===== src/rtl/gg_slice_parse_ctrl_if.sv =====
// Bitstream word, slice-job and slice-status bundle
// between the start-code FIFO, the row-slice lattice and the parse controller.
interface gg_slice_parse_ctrl_if #(
    parameter int WIDTH      = 32,
    parameter int BYTE_WIDTH = WIDTH / 8,
    parameter int MB_CNT_W   = 16
);
    logic                  in_valid;
    logic                  req_valid;
    logic                  req_ready;
    logic [31:0]           req_byte_pos;
    logic [MB_CNT_W-1:0]   req_mb_count;
    logic [BYTE_WIDTH-1:0] slice_start;
    logic [BYTE_WIDTH-1:0] slice_end;
    logic [WIDTH-1:0]      mb_start;
    logic [WIDTH-1:0]      mb_end;
    logic                  stream_hold;
    logic                  done_valid;
    logic                  done_ready;
    logic [MB_CNT_W-1:0]   done_mb_count;
    logic [31:0]           done_end_pos;
    logic [2:0]            done_err;
    logic                  busy;

    modport master (
        output in_valid, req_valid, req_byte_pos, req_mb_count,
        output slice_end, mb_start, mb_end, done_ready,
        input  req_ready, slice_start, stream_hold, done_valid,
        input  done_mb_count, done_end_pos, done_err, busy
    );

    modport slave (
        input  in_valid, req_valid, req_byte_pos, req_mb_count,
        input  slice_end, mb_start, mb_end, done_ready,
        output req_ready, slice_start, stream_hold, done_valid,
        output done_mb_count, done_end_pos, done_err, busy
    );
endinterface


===== src/rtl/gg_slice_parse_ctrl.sv =====
// Row-slice parse sequencer: fires the slice_start lane, counts MBs,
// detects slice_end or timeout and emits one status record per slice.
module gg_slice_parse_ctrl #(
    parameter int WIDTH         = 32,
    parameter int BYTE_WIDTH    = WIDTH / 8,
    parameter int MB_CNT_W      = 16,
    parameter int TIMEOUT_WORDS = 1024
) (
    input logic                  clk,
    input logic                  reset,
    gg_slice_parse_ctrl_if.slave bus
);
    localparam int LW  = (BYTE_WIDTH > 1) ? $clog2(BYTE_WIDTH) : 1;
    localparam int PCW = $clog2(WIDTH + 1);
    localparam int TW  = $clog2(TIMEOUT_WORDS + 1);
    localparam logic [BYTE_WIDTH-1:0] LANE1 = BYTE_WIDTH'(1);

    typedef enum logic [1:0] {IDLE, WAIT_POS, ACTIVE, DONE} state_e;

    state_e                state_q;
    logic [31:0]           base_q;
    logic [31:0]           pos_q;
    logic [MB_CNT_W-1:0]   cnt_q;
    logic [MB_CNT_W-1:0]   mb_cnt_q;
    logic [MB_CNT_W-1:0]   end_cnt_q;
    logic [TW-1:0]         timer_q;
    logic                  rdy_q;
    logic                  dv_q;
    logic                  hold_q;
    logic                  busy_q;
    logic [MB_CNT_W-1:0]   dmb_q;
    logic [31:0]           dend_q;
    logic [2:0]            derr_q;

    logic [31:0]           off;
    logic [31:0]           late_diff;
    logic [31:0]           end_pos;
    logic                  hit;
    logic                  work;
    logic                  late;
    logic                  progress;
    logic [LW-1:0]         start_lane;
    logic [LW-1:0]         hi_lane;
    logic [BYTE_WIDTH-1:0] end_mask;
    logic [BYTE_WIDTH-1:0] se_m;
    logic [MB_CNT_W-1:0]   mb_sum_d;
    logic [MB_CNT_W-1:0]   end_sum_d;
    logic [TW-1:0]         timer_d;

    function automatic logic [PCW-1:0] popcnt(input logic [WIDTH-1:0] v);
        logic [PCW-1:0] n;
        n = '0;
        for (int i = 0; i < WIDTH; i++) n = n + PCW'(v[i]);
        return n;
    endfunction

    function automatic logic [MB_CNT_W-1:0] sat_add(
        input logic [MB_CNT_W-1:0] a,
        input logic [PCW-1:0]      b
    );
        logic [MB_CNT_W:0] s;
        s = {1'b0, a} + (MB_CNT_W+1)'(b);
        return s[MB_CNT_W] ? '1 : s[MB_CNT_W-1:0];
    endfunction

    assign off        = pos_q - base_q;
    assign start_lane = LW'(BYTE_WIDTH - 1) - off[LW-1:0];
    assign hit        = (state_q == WAIT_POS) && bus.in_valid
                        && (off < 32'(BYTE_WIDTH));
    assign work       = bus.in_valid && (hit || state_q == ACTIVE);

    // In the start word only lanes after the trigger byte belong to this slice
    assign end_mask   = hit ? (LANE1 << start_lane) - LANE1 : '1;
    assign se_m       = bus.slice_end & end_mask;
    assign progress   = |{bus.mb_start, bus.mb_end};
    assign late_diff  = base_q - bus.req_byte_pos;
    assign late       = (late_diff != '0) && !late_diff[31];
    assign mb_sum_d   = sat_add(mb_cnt_q, popcnt(bus.mb_start));
    assign end_sum_d  = sat_add(end_cnt_q, popcnt(bus.mb_end));
    assign timer_d    = progress ? '0 : timer_q + TW'(1);
    assign end_pos    = base_q + 32'(BYTE_WIDTH - 1) - 32'(hi_lane);

    always_comb begin
        hi_lane = '0;
        for (int l = 0; l < BYTE_WIDTH; l++) begin
            if (se_m[l]) hi_lane = LW'(l);
        end
    end

    assign bus.slice_start   = hit ? (LANE1 << start_lane) : '0;
    assign bus.req_ready     = rdy_q;
    assign bus.done_valid    = dv_q;
    assign bus.stream_hold   = hold_q;
    assign bus.busy          = busy_q;
    assign bus.done_mb_count = dmb_q;
    assign bus.done_end_pos  = dend_q;
    assign bus.done_err      = derr_q;

    always_ff @(posedge clk) begin
        if (reset) begin
            state_q   <= IDLE;
            base_q    <= '0;
            pos_q     <= '0;
            cnt_q     <= '0;
            mb_cnt_q  <= '0;
            end_cnt_q <= '0;
            timer_q   <= '0;
            rdy_q     <= 1'b0;
            dv_q      <= 1'b0;
            hold_q    <= 1'b0;
            busy_q    <= 1'b0;
            dmb_q     <= '0;
            dend_q    <= '0;
            derr_q    <= '0;
        end else begin
            if (bus.in_valid) base_q <= base_q + 32'(BYTE_WIDTH);
            unique case (state_q)
                IDLE: begin
                    rdy_q <= 1'b1;
                    if (bus.req_valid && rdy_q) begin
                        pos_q     <= bus.req_byte_pos;
                        cnt_q     <= bus.req_mb_count;
                        mb_cnt_q  <= '0;
                        end_cnt_q <= '0;
                        timer_q   <= '0;
                        rdy_q     <= 1'b0;
                        busy_q    <= 1'b1;
                        if (late) begin
                            state_q <= DONE;
                            dv_q    <= 1'b1;
                            hold_q  <= 1'b1;
                            dmb_q   <= '0;
                            dend_q  <= '0;
                            derr_q  <= 3'b100;
                        end else begin
                            state_q <= WAIT_POS;
                        end
                    end
                end
                WAIT_POS, ACTIVE: begin
                    if (work) begin
                        state_q   <= ACTIVE;
                        mb_cnt_q  <= mb_sum_d;
                        end_cnt_q <= end_sum_d;
                        timer_q   <= timer_d;
                        if (|se_m) begin
                            state_q <= DONE;
                            dv_q    <= 1'b1;
                            hold_q  <= 1'b1;
                            dmb_q   <= mb_sum_d;
                            dend_q  <= end_pos;
                            derr_q  <= {2'b00, mb_sum_d != cnt_q};
                        end else if (timer_d == TW'(TIMEOUT_WORDS)) begin
                            state_q <= DONE;
                            dv_q    <= 1'b1;
                            hold_q  <= 1'b1;
                            dmb_q   <= mb_sum_d;
                            dend_q  <= '0;
                            derr_q  <= 3'b010;
                        end
                    end
                end
                DONE: begin
                    if (bus.done_ready) begin
                        state_q <= IDLE;
                        dv_q    <= 1'b0;
                        hold_q  <= 1'b0;
                        busy_q  <= 1'b0;
                        rdy_q   <= 1'b1;
                    end
                end
            endcase
        end
    end
endmodule

===== src/flat_wrapper.sv =====
// flat-port wrapper written by rule: the top's interface ports become plain ports
module gg_slice_parse_ctrl_flat 
#(
    parameter int WIDTH         = 32,
    parameter int BYTE_WIDTH    = WIDTH / 8,
    parameter int MB_CNT_W      = 16,
    parameter int TIMEOUT_WORDS = 1024
)
  (clk, reset, bus_in_valid, bus_req_valid, bus_req_byte_pos, bus_req_mb_count, bus_slice_end, bus_mb_start, bus_mb_end, bus_done_ready, bus_req_ready, bus_slice_start, bus_stream_hold, bus_done_valid, bus_done_mb_count, bus_done_end_pos, bus_done_err, bus_busy);
  gg_slice_parse_ctrl_if #(.WIDTH(WIDTH), .BYTE_WIDTH(BYTE_WIDTH), .MB_CNT_W(MB_CNT_W)) bus_i ();
  input logic clk;
  input logic reset;
  input wire logic [$bits(bus_i.in_valid)-1:0] bus_in_valid;
  input wire logic [$bits(bus_i.req_valid)-1:0] bus_req_valid;
  input wire logic [$bits(bus_i.req_byte_pos)-1:0] bus_req_byte_pos;
  input wire logic [$bits(bus_i.req_mb_count)-1:0] bus_req_mb_count;
  input wire logic [$bits(bus_i.slice_end)-1:0] bus_slice_end;
  input wire logic [$bits(bus_i.mb_start)-1:0] bus_mb_start;
  input wire logic [$bits(bus_i.mb_end)-1:0] bus_mb_end;
  input wire logic [$bits(bus_i.done_ready)-1:0] bus_done_ready;
  output wire logic [$bits(bus_i.req_ready)-1:0] bus_req_ready;
  output wire logic [$bits(bus_i.slice_start)-1:0] bus_slice_start;
  output wire logic [$bits(bus_i.stream_hold)-1:0] bus_stream_hold;
  output wire logic [$bits(bus_i.done_valid)-1:0] bus_done_valid;
  output wire logic [$bits(bus_i.done_mb_count)-1:0] bus_done_mb_count;
  output wire logic [$bits(bus_i.done_end_pos)-1:0] bus_done_end_pos;
  output wire logic [$bits(bus_i.done_err)-1:0] bus_done_err;
  output wire logic [$bits(bus_i.busy)-1:0] bus_busy;
  assign bus_i.in_valid = bus_in_valid;
  assign bus_i.req_valid = bus_req_valid;
  assign bus_i.req_byte_pos = bus_req_byte_pos;
  assign bus_i.req_mb_count = bus_req_mb_count;
  assign bus_i.slice_end = bus_slice_end;
  assign bus_i.mb_start = bus_mb_start;
  assign bus_i.mb_end = bus_mb_end;
  assign bus_i.done_ready = bus_done_ready;
  assign bus_req_ready = bus_i.req_ready;
  assign bus_slice_start = bus_i.slice_start;
  assign bus_stream_hold = bus_i.stream_hold;
  assign bus_done_valid = bus_i.done_valid;
  assign bus_done_mb_count = bus_i.done_mb_count;
  assign bus_done_end_pos = bus_i.done_end_pos;
  assign bus_done_err = bus_i.done_err;
  assign bus_busy = bus_i.busy;
  gg_slice_parse_ctrl #(.WIDTH(WIDTH), .BYTE_WIDTH(BYTE_WIDTH), .MB_CNT_W(MB_CNT_W), .TIMEOUT_WORDS(TIMEOUT_WORDS)) u_core (.clk(clk), .reset(reset), .bus(bus_i));
endmodule

===== config.mk =====
export PLATFORM = asap7
export DESIGN_NAME = gg_slice_parse_ctrl_flat
export DESIGN_NICKNAME = d
export VERILOG_FILES = /design/src/rtl/gg_slice_parse_ctrl_if.sv /design/src/rtl/gg_slice_parse_ctrl.sv /design/src/flat_wrapper.sv
export SDC_FILE = /design/constraint.sdc
export NUM_CORES = 1
export LEC_CHECK = 0
export BUFFER_PORTS_ARGS = -buffer_cell BUFx2_ASAP7_75t_R
export CAP_MARGIN = 20
export CORE_UTILIZATION = 30
export CORNER = BC
export CTS_CLUSTER_SIZE = 16
export DETAILED_ROUTE_END_ITERATION = 8
export PLACE_DENSITY = 0.49
export SETUP_SLACK_MARGIN = 2.0
export SYNTH_ARGS = -nofsm -noshare
export SYNTH_HDL_FRONTEND = slang
export SYNTH_SLANG_ARGS = --single-unit

===== constraint.sdc =====
# times in ps, capacitances in fF
create_clock -name clk -period 830 [get_ports clk]
set_input_delay 41.5 -clock clk [delete_from_list [all_inputs] [get_ports clk]]
set_output_delay 41.5 -clock clk [all_outputs]
set_load 2 [all_outputs]

# After elaboration in Yosys (flattened, before gate mapping)
# Cells that the tools add are included.
# totals
elab_cells	136
input_bits	121
reg_bits	163
out_inout_bits	59
# classes
n_bitwise	1
mux	50
n_reduce_logical	21
n_lt_le_gt_ge	1
shift	1
eq_ne	10
addsub	40
# op_table
cell	count
6-bit by 1-bit adder with 6-bit output	30
32-bit 2-to-1 mux	5
16-bit 2-to-1 mux	8
16-bit one-hot mux with 2 select lines	2
32-bit one-hot mux with 2 select lines	1
64-bit OR reduction	1
32-bit subtractor	2
11-bit 2-to-1 mux	3
32-bit by 2-bit adder with 32-bit output (second input constant)	1
32-bit by 3-bit adder with 32-bit output (second input constant)	1
32-bit by 3-bit less-than comparator with 1-bit output (second input constant)	1
32-bit nonzero test	1
32-bit by 2-bit subtractor with 32-bit output	1
11-bit one-hot mux with 2 select lines	1
16-bit by 6-bit adder with 17-bit output	1
16-bit inequality test	1
3-bit 2-to-1 mux	5
2-bit 2-to-1 mux	7
11-bit by 1-bit adder with 11-bit output (second input constant)	1
11-bit equality test (second input constant)	1
1-bit 2-to-1 mux	11
5-bit AND reduction	2
3-bit AND reduction	3
4-bit 2-to-1 mux	2
other kinds (22)	32

# Logic depth before layout (Yosys ltp)
# Gate-level depths: netlist of run 1.
# logic_depth
ltp_word	37
mapped_depth	34

# Worst setup path before layout of run 1
# Ideal clock, no wire load.
# synth_path
kind	input port to flip-flop
start	input bus_mb_start[1]
end	register u_core.derr_q[0] (netlist: u_core.bus.done_err[0])
setup_slack_ps	-15.2
setup_time_ps	5.8
n_path_buf	0
required_time_ps	824.2
stages	31
arrival_time_ps	839.4
path_cell_list	XNOR2x2 FAx1 INVx1 FAx1 INVx1 FAx1 INVx1 FAx1 INVx1 FAx1 INVx1 FAx1 INVx1 FAx1 FAx1 FAx1 FAx1 FAx1 INVx1 OA31x2 OA33x2 OR2x2 OR3x1 OR3x1 OR3x1 XOR2x2 AO21x1 OR3x1 OR4x1 OR5x1 AO31x2
# synth_via
elab_chain_len	37
word_cells_on_any_way	42
classes_between	add/sub (32); eq/ne (3); mux (5); reduce/logical (2)
# synth_lines
element	line	source
from (decl)	flat_wrapper.sv:18	input wire logic [$bits(bus_i.mb_start)-1:0] bus_mb_start;
1-bit by 1-bit adder with 2-bit output	gg_slice_parse_ctrl.sv:53	for (int i = 0; i < WIDTH; i++) n = n + PCW'(v[i]);
6-bit by 1-bit adder with 6-bit output (30 in series)	gg_slice_parse_ctrl.sv:53	
16-bit by 6-bit adder with 17-bit output	gg_slice_parse_ctrl.sv:62	s = {1'b0, a} + (MB_CNT_W+1)'(b);
16-bit 2-to-1 mux	gg_slice_parse_ctrl.sv:63	return s[MB_CNT_W] ? '1 : s[MB_CNT_W-1:0];
16-bit inequality test	gg_slice_parse_ctrl.sv:152	derr_q <= {2'b00, mb_sum_d != cnt_q};
3-bit 2-to-1 mux	gg_slice_parse_ctrl.sv:146	if (|se_m) begin
3-bit 2-to-1 mux	gg_slice_parse_ctrl.sv:141	if (work) begin
3-bit one-hot mux with 2 select lines	gg_slice_parse_ctrl.sv:117	unique case (state_q)
to (signal assigned)	gg_slice_parse_ctrl.sv:152	
to (decl)	gg_slice_parse_ctrl.sv:33	logic [2:0] derr_q;
# Parallel ways exist; a longest one is shown, timed or not. The select of a mux whose other input is x is not followed.
# A chain may end at the register's enable or synchronous reset.

# Final worst setup path of run 1
# Ends and elaborated chain as after synthesis.

==> results of run 1 <==
==> cells in the mapped netlist, types with 46 or more instances <==
cell type and instances:
AO21x1 127, OR2x2 46, DFFHQNx1 161, AND3x1 56, OA21x2 54, AND2x2 70
XOR2x2 51, OR4x1 53, INVx1 229, XNOR2x2 89, OA211x2 66, OR3x1 68
NAND2x1 87, NOR2x1 70, BUFx2 95
==> worst max-delay path: cells and delay by family <==
family / cells / cell delay (ps)
AOI/OAI and AO/OA: 4 / 76
buffers and inverters: 10 / 132
and+or+nand+nor: 7 / 173
adders and majority gates: 11 / 370
xor gates and xnor gates: 2 / 48
==> sequential cells by signal, indices dropped and copies added, names as in the netlist <==
signal,flops
u_core.pos_q,32
u_core.bus.req_ready,1
u_core.bus.done_mb_count,16
u_core.mb_cnt_q,16
u_core.base_q,30
u_core.state_q,2
u_core.cnt_q,16
u_core.bus.done_err,3
u_core.bus.done_valid,1
u_core.bus.busy,1
u_core.timer_q,11
u_core.bus.done_end_pos,32
==> cells by family (layout without fill, tap and decap cells) <==
kind of cell | after synthesis | after routing | synth area share, %
simple gates | 536 | 536 | 25.6
compound gates | 388 | 388 | 23.4
buf+inv | 337 | 515 | 9.34
flops | 161 | 161 | 23.9
xor+xnor | 142 | 142 | 11.6
fa+ha+maj | 74 | 74 | 6.03
==> through the flow <==
step	total power, W	instances	utilization, %
floorplan	0.00141	1638	-
global placement	0.00156	1974	32.5
detailed placement	0.00158	1977	32.6
CTS	0.00196	2044	34.2
global route	0.00202	2052	34.3
finish	0.00195	2052	34.3
==> where the power goes <==
part	internal [W]	switching, W	leakage, nW
registers	0.000347	0.0000301	26.4
clock network	0.000227	0.000154	7.31
logic	0.000586	0.000606	118
total	0.00116	0.000791	152
==> area by class of cell <==
class | instances | area, um2 | area share, %
Multi-Input combinational cell | 1140 | 131 | 58.9
Sequential cell | 161 | 46.9 | 21.1
Timing Repair Buffer | 254 | 19.7 | 8.87
Inverter | 229 | 10.0 | 4.51
Tap cell | 236 | 6.88 | 3.10
Clock buffer | 21 | 6.17 | 2.78
Clock inverter | 11 | 1.53 | 0.689
==> layer usage <==
metal | global-route usage (%) | up-vias
M4 | 2.04 | 108
M3 | 17.8 | 625
M1 | - | 5915
M5 | 1.72 | 0
M2 | 18.7 | 8401
M7 | 0 | -
M6 | 0 | 0
==> worst paths after layout <==
check / from / end / slack, ps / cells after the start
max: bus_mb_start[1] / u_core.bus.done_err[0] / 38 / 34
max reg2reg: u_core.base_q[3] / u_core.bus.done_end_pos[17] / 196 / 18
min reg2reg: u_core.timer_q[7] / u_core.timer_q[7] / 47 / 3
min: bus_in_valid / u_core.base_q[2] / 2 / 3
==> flow_metrics.env, run 1 <==
export IMPL_synth_cell_types=44
export IMPL_cts_buffers=17
export IMPL_antenna_cells=0
export IMPL_io_pins=180
export IMPL_startpoint_type="primary input"
export IMPL_fillers=3165
export IMPL_die_area_um2=760
export IMPL_first_iter_violations=305
export IMPL_grt_pass1_wl_um=7930
export IMPL_hold_viol_final=0
export IMPL_cts_setup_buffers=0
export IMPL_critical_path_arrival_ps=844
export IMPL_drtAntennaViolNets=0
export IMPL_mostFrequentLayoutCells="INVx1, BUFx2, DFFHQNx1"
export IMPL_synthTopCellsByArea="DFFHQNx1, XNOR2x2, AO21x1"
export IMPL_place_ws_ps=-25.3
export IMPL_synthArstFlopShare_pct=0
export IMPL_post_drt_wl_per_cell_um=2.59
export IMPL_synth_warnings=1
export IMPL_cts_resized=0
export IMPL_die_width_um=27.6
export IMPL_m2Wirelength_um=2130
export IMPL_setup_viol=0
export IMPL_cpPeakStageDelay_ps=45
export IMPL_cts_root_buf="BUFx8"
export IMPL_hp_class="in2reg"
export IMPL_synth_avg_cell_area_um2=0.120
export IMPL_initial_core_util_pct=30.3
export IMPL_worst_slew_pin_slew_ps=232
export IMPL_synth_top_area_share_pct=23.9
export IMPL_crit_path_frequent_cell="FAx1"
export IMPL_path_clk_slew_ps=12
export IMPL_slew_headroom_pct=27.4
export IMPL_outcome="finished, final reports clean"
export IMPL_syn_nets=1788
export IMPL_die_h_um=27.6
export IMPL_first_pass_iters=4
export IMPL_rsz0062_at_grt="false"
export IMPL_fin_crit_ps=792
export IMPL_yosys_area_top_type="DFFHQNx1"
export IMPL_powerDensity_nw_per_um2=8780
export IMPL_layout_drive_gt1_share_pct=41.4
export IMPL_grt_ovfl_total=0
export IMPL_layout_commonest_cell="INVx1"
export IMPL_rows=94
export IMPL_m3_length_um=2740
export IMPL_netlist_area_um2=196
export IMPL_finalWirelength_um=5310
export IMPL_top_layer_used="M5"
export IMPL_htreeDepth=4
export IMPL_vias=15000
export IMPL_ys_seq_area_share_pct=23.9
export IMPL_coreArea_um2=647
export IMPL_grtUsageTotal_pct=8.34
export IMPL_p_leak_nw=152
export IMPL_max_freq_ghz=1.26
export IMPL_cts_path_max_buffers=2
export IMPL_critPathMaxFanout=3
export IMPL_drc_errors=0
export IMPL_ys_seq_elements=161
export IMPL_cts_sinks=161
export IMPL_end_kind="flop"
export IMPL_area_growth_pct=13.3
export IMPL_dr_wl_m4_um=317
export IMPL_gp_congestion=0.582
export IMPL_critPathSlowestCell="FAx1"
export IMPL_synth_main_ff_cell="DFFHQNx1"
export IMPL_numPortBuffers=179
export IMPL_nets=1953
export IMPL_vias_per_cell=7.33
export IMPL_setup_ws_ps=38.1
export IMPL_placed_area_um2=211
export IMPL_maxCapViolCount=0
export IMPL_hpwl_um=4190
export IMPL_crit_required_ps=883
export IMPL_finalSetupTns_ps=0
export IMPL_clk_latency_ps=67
export IMPL_max_vdd_ir_drop_mv=3.69
export IMPL_stdcell_area_um2=222
export IMPL_grt_pass1_vias=14000
export IMPL_slew_viol_final=0
export IMPL_worstSetupPathType="in2reg"
export IMPL_finalCritPeriodShare_pct=95.4
export IMPL_grt_max_degree=94
export IMPL_cts_hold_buffers=35
export IMPL_clock_skew_final_ps=13.6
export IMPL_hold_slack_ps=2.40
export IMPL_synth_cells=1638
export IMPL_cts_tree="done"
(Power assumes the default switching activity.)
==> run 2: changes to the inputs <==
--- a/config.mk
+++ b/config.mk
@@ -9,7 +9,10 @@
 export CAP_MARGIN = 20
+export CELL_PAD_IN_SITES_DETAIL_PLACEMENT = 0
+export CELL_PAD_IN_SITES_GLOBAL_PLACEMENT = 1
 export CORE_UTILIZATION = 30
 export CORNER = BC
+export CTS_BUF_LIST = BUFx8_ASAP7_75t_R
 export CTS_CLUSTER_SIZE = 16
 export DETAILED_ROUTE_END_ITERATION = 8
-export PLACE_DENSITY = 0.49
+export PLACE_DENSITY = 0.59
 export SETUP_SLACK_MARGIN = 2.0
--- a/constraint.sdc
+++ b/constraint.sdc
@@ -4,2 +4,2 @@
 set_output_delay 41.5 -clock clk [all_outputs]
-set_load 2 [all_outputs]
+set_load 1 [all_outputs]
==> flow_metrics.env, run 2 (synthesis results as in run 1) <==
export IMPL_grtUsageTotal_pct=8.50
export IMPL_cts_setup_buffers=0
export IMPL_slew_headroom_pct=28.3
export IMPL_grt_ovfl_total=0
export IMPL_first_iter_violations=259
export IMPL_cts_path_max_buffers=2
export IMPL_initial_core_util_pct=30.3
export IMPL_hp_class="in2reg"
export IMPL_layout_drive_gt1_share_pct=39.9
export IMPL_fillers=3226
export IMPL_setup_ws_ps=32.7
export IMPL_die_h_um=27.6
export IMPL_numPortBuffers=179
export IMPL_multiInputGateArea_um2=131
export IMPL_maxCapViolCount=0
export IMPL_critPathMaxFanout=4
export IMPL_first_pass_iters=4
export IMPL_die_area_um2=760
export IMPL_startpoint_type="primary input"
export IMPL_critical_path_arrival_ps=845
export IMPL_max_vdd_ir_drop_mv=3.34
export IMPL_crit_required_ps=877
export IMPL_fin_util_pct=33.4
export IMPL_hold_viol_final=0
export IMPL_area_growth_pct=10.0
export IMPL_seqCellArea_um2=46.9
export IMPL_p_leak_nw=146
export IMPL_worst_slew_pin_slew_ps=229
export IMPL_slew_viol_final=0
export IMPL_grt_pass1_wl_um=8050
export IMPL_worstSetupPathType="in2reg"
export IMPL_vias=14900
export IMPL_end_kind="flop"
export IMPL_finalSetupTns_ps=0
export IMPL_die_width_um=27.6
export IMPL_clk_latency_ps=53
export IMPL_coreArea_um2=647
export IMPL_place_ws_ps=-28.3
export IMPL_rsz0062_at_grt="false"
export IMPL_hpwl_um=4290
export IMPL_nets=1910
export IMPL_crit_buf_inv=10
export IMPL_max_freq_ghz=1.25
export IMPL_cts_root_buf="BUFx8"
export IMPL_critPathSlowestCell="FAx1"
export IMPL_drtAntennaViolNets=0
export IMPL_cts_hold_buffers=0
export IMPL_finalWirelength_um=5410
export IMPL_crit_path_frequent_cell="FAx1"
export IMPL_cts_sinks=161
export IMPL_clock_skew_final_ps=6.24
export IMPL_powerDensity_nw_per_um2=8400
export IMPL_post_drt_wl_per_cell_um=2.70
export IMPL_setup_viol=0
export IMPL_gp_congestion=0.590
export IMPL_antenna_cells=0
export IMPL_finalCritPeriodShare_pct=96.1
export IMPL_grt_max_degree=94
export IMPL_cts_tree="done"
export IMPL_grt_pass1_vias=13900
export IMPL_drc_errors=0
export IMPL_rows=94
export IMPL_outcome="finished, final reports clean"
export IMPL_htreeDepth=4
export IMPL_io_pins=180
export IMPL_cts_resized=0
export IMPL_cpPeakStageDelay_ps=45
export IMPL_mostFrequentLayoutCells="INVx1, BUFx2, DFFHQNx1"
export IMPL_crit_family="adder cells"
export IMPL_fin_crit_ps=797
export IMPL_layout_commonest_cell="INVx1"
export IMPL_vias_per_cell=7.43
export IMPL_cts_buffers=17
export IMPL_path_clk_slew_ps=14
run 2: cell types whose count changed in the layout (fill, tap and decap cells not counted), sizes merged:
cell / previous run / this run
CKINVDC: 1 / 2
BUF: 275 / 228
INV: 239 / 241
run 2: power breakdown:
part	leakage, nW	total (W)	internal [W]	switching [W]
logic	116	0.00120	0.000591	0.000608
registers	26.4	0.000376	0.000346	0.0000299
clock network	3.63	0.000236	0.000105	0.000131
total	146	0.00181	0.00104	0.000769
run 2: cell type report:
class / count / area share, %
clock inverters: 14 / 0.824
multi-input cells: 1140 / 60.7
well taps: 236 / 3.19
flip-flops and latches: 161 / 21.8
repair buffers: 211 / 7.53
clock buffers: 17 / 1.38
inverters: 229 / 4.65
run 2: worst paths after layout:
path	start	endpoint	slack (ps)	depth (start not counted)
max	bus_mb_start[1]	u_core.bus.done_err[0]	33	34
min	bus_req_mb_count[7]	u_core.cnt_q[7]	9	2
max reg2reg	u_core.base_q[3]	u_core.bus.done_end_pos[4]	201	18
min reg2reg	u_core.timer_q[7]	u_core.timer_q[7]	47	3
run 2: through the flow:
| step | hold slack, ps | area (um2) | power (W) | std cells |
|---|---|---|---|---|
| 6_report | 9.35 | 216 | 0.00181 | 2008 |
| 5_1_grt | 4.25 | 216 | 0.00188 | 2008 |
| 3_5_place_dp | 47.2 | 211 | 0.00159 | 1976 |
| 2_1_floorplan | 45.3 | 196 | 0.00141 | 1638 |
| 4_1_cts | 5.72 | 215 | 0.00182 | 2007 |
| 3_3_place_gp | 46.6 | 210 | 0.00158 | 1973 |
run 2: layer usage:
metal	wire (um)	part of all wire, %	vias to the layer above	global-route usage (%)
M5	175	3.2	0	2.17
M3	2670	49	642	17.5
M2	2220	41	8320	19.4
M7	0	0	-	0
M6	0	0	0	0
M4	347	6.4	124	2.20
M1	-	-	5825	-
==> run 3: changes to the inputs <==
Settings changed: ABC_CLOCK_PERIOD_IN_PS from default to 830, CORE_ASPECT_RATIO from default to 1.1.
==> flow_metrics.env, run 3 (synthesis results as in run 1) <==
export IMPL_slew_viol_final=0
export IMPL_cpPeakStageDelay_ps=42
export IMPL_die_h_um=28.8
export IMPL_hp_start="bus_req_mb_count[10]"
export IMPL_nets=1913
export IMPL_path_clk_slew_ps=15
export IMPL_regToRegStartpoint="u_core.base_q[3]"
export IMPL_cts_sinks=161
export IMPL_min_path_cells=2
export IMPL_initial_core_util_pct=30.2
export IMPL_hold_slack_ps=8.36
export IMPL_worstSetupPathType="in2reg"
export IMPL_finalWirelength_um=5360
export IMPL_hpwl_um=4240
export IMPL_grt_max_degree=65
export IMPL_htreeDepth=4
export IMPL_numPortBuffers=179
export IMPL_r2r_end="u_core.bus.done_end_pos[20]"
export IMPL_setup_ws_ps=33.7
export IMPL_vias_per_cell=7.62
export IMPL_grtUsageTotal_pct=8.38
export IMPL_max_vdd_ir_drop_mv=5.24
export IMPL_io_pins=180
export IMPL_fin_crit_ps=796
export IMPL_critical_path_arrival_ps=843
export IMPL_slew_headroom_pct=21.1
export IMPL_startpoint_type="primary input"
export IMPL_max_freq_ghz=1.26
export IMPL_cts_path_max_buffers=2
export IMPL_grt_ovfl_total=0
export IMPL_rows=99
export IMPL_die_area_um2=760
export IMPL_drc_errors=0
export IMPL_antenna_cells=0
export IMPL_mostFrequentLayoutCells="INVx1, BUFx2, DFFHQNx1"
export IMPL_grt_pass1_vias=13800
export IMPL_first_iter_violations=277
export IMPL_ff2ff_path_depth=18
export IMPL_p_leak_nw=146
export IMPL_reg2reg_setup_slack_ps=180
export IMPL_layout_commonest_cell="INVx1"
export IMPL_min_to="u_core.cnt_q[10]"
export IMPL_grt_pass1_wl_um=7970
export IMPL_hp_class="in2reg"
export IMPL_cts_root_buf="BUFx8"
export IMPL_critPathSlowestCell="FAx1"
export IMPL_maxCapViolCount=0
export IMPL_area_growth_pct=9.47
export IMPL_crit_path_frequent_cell="FAx1"
export IMPL_end_kind="flop"
export IMPL_layout_drive_gt1_share_pct=40.0
export IMPL_finalCritPeriodShare_pct=95.9
export IMPL_cts_tree="done"
export IMPL_worst_slew_pin_slew_ps=253
export IMPL_gp_congestion=0.617
export IMPL_fin_util_pct=33.0
export IMPL_total_power_w=0.00186
export IMPL_cts_buffers=17
export IMPL_critPathMaxFanout=4
export IMPL_coreArea_um2=650
export IMPL_cts_hold_buffers=0
export IMPL_die_width_um=26.4
export IMPL_first_pass_iters=4
export IMPL_fillers=3207
export IMPL_crit_required_ps=877
export IMPL_vias=15100
export IMPL_rsz0062_at_grt="false"
export IMPL_post_drt_wl_per_cell_um=2.71
export IMPL_crit_family="adder cells"
export IMPL_drtAntennaViolNets=0
export IMPL_outcome="finished, final reports clean"
export IMPL_crit_buf_inv=10
export IMPL_place_ws_ps=-26.0
export IMPL_hold_viol_final=0
export IMPL_clock_skew_final_ps=7.51
export IMPL_clk_latency_ps=55
export IMPL_powerDensity_nw_per_um2=8650
export IMPL_setup_viol=0
==> run 3: cell types whose count changed in the layout (fill, tap and decap cells not counted), sizes merged <==
cell / previous run / this run
BUF: 228 / 234
INV: 241 / 240
CKINVDC: 2 / 1
==> run 3: power by group <==
part	total [W]	internal [W]	switching, W
Sequential	0.000377	0.000346	0.0000311
Clock	0.000240	0.000117	0.000123
Combinational	0.00124	0.000631	0.000609
Total	0.00186	0.00109	0.000764
==> run 3: per-stage QoR <==
step                      area (um2)  TNS [ps]  cells
after detailed placement         210     -26.0   1941
after CTS                        215         0   1973
after floorplan                  196     -5.28   1638
after global placement           210     -17.3   1940
after global routing             215         0   1974
final                            215         0   1974
==> run 3: layer usage <==
layer	track usage, %	wire (um)	vias up
M3	18.0	2730	652
M5	1.87	146	0
M4	1.82	305	105
M7	0	0	-
M6	0	0	0
M1	-	-	5834
M2	18.8	2170	8459
==> run 3: final cells by class <==
cell class / count / area (um2) / share of cell area [%]
Clock inverter: 12 / 1.21 / 0.564
Sequential cell: 161 / 46.9 / 21.9
Inverter: 229 / 10.0 / 4.67
Timing Repair Buffer: 214 / 16.3 / 7.59
Tap cell: 198 / 5.77 / 2.69
Multi-Input combinational cell: 1140 / 131 / 61.0
Clock buffer: 20 / 3.50 / 1.63
==> run 3: worst register-to-register path: cells and delay by family (launching register included) <==
| family | cells | stage delay, ps |
|---|---|---|
| simple gates | 7 | 267 |
| compound gates | 8 | 244 |
| flops | 1 | 59 |
| xor+xnor | 1 | 25 |
| fa+ha+maj | 1 | 24 |
| buf+inv | 1 | 22 |
==> run 3: worst max path at each step <==
stage | start | end | slack [ps] | cells past startpoint
floorplan | bus_mb_start[1] | u_core.bus.done_err[0] | -5 | 31
global placement | bus_mb_start[1] | u_core.bus.done_err[0] | -17 | 34
detailed placement | bus_mb_start[0] | u_core.bus.done_err[0] | -26 | 34
CTS | bus_mb_start[0] | u_core.bus.done_err[0] | 31 | 34
global route | bus_mb_start[0] | u_core.bus.done_err[0] | 2 | 34
finish | bus_mb_start[0] | u_core.bus.done_err[0] | 34 | 34
==> run 3: repair_timing <==
item                                    CTS  global route
setup buffers                             0             1
resized for setup                         0             0
hold endpoints to repair                  0             0
endpoints found under the setup margin    0             1
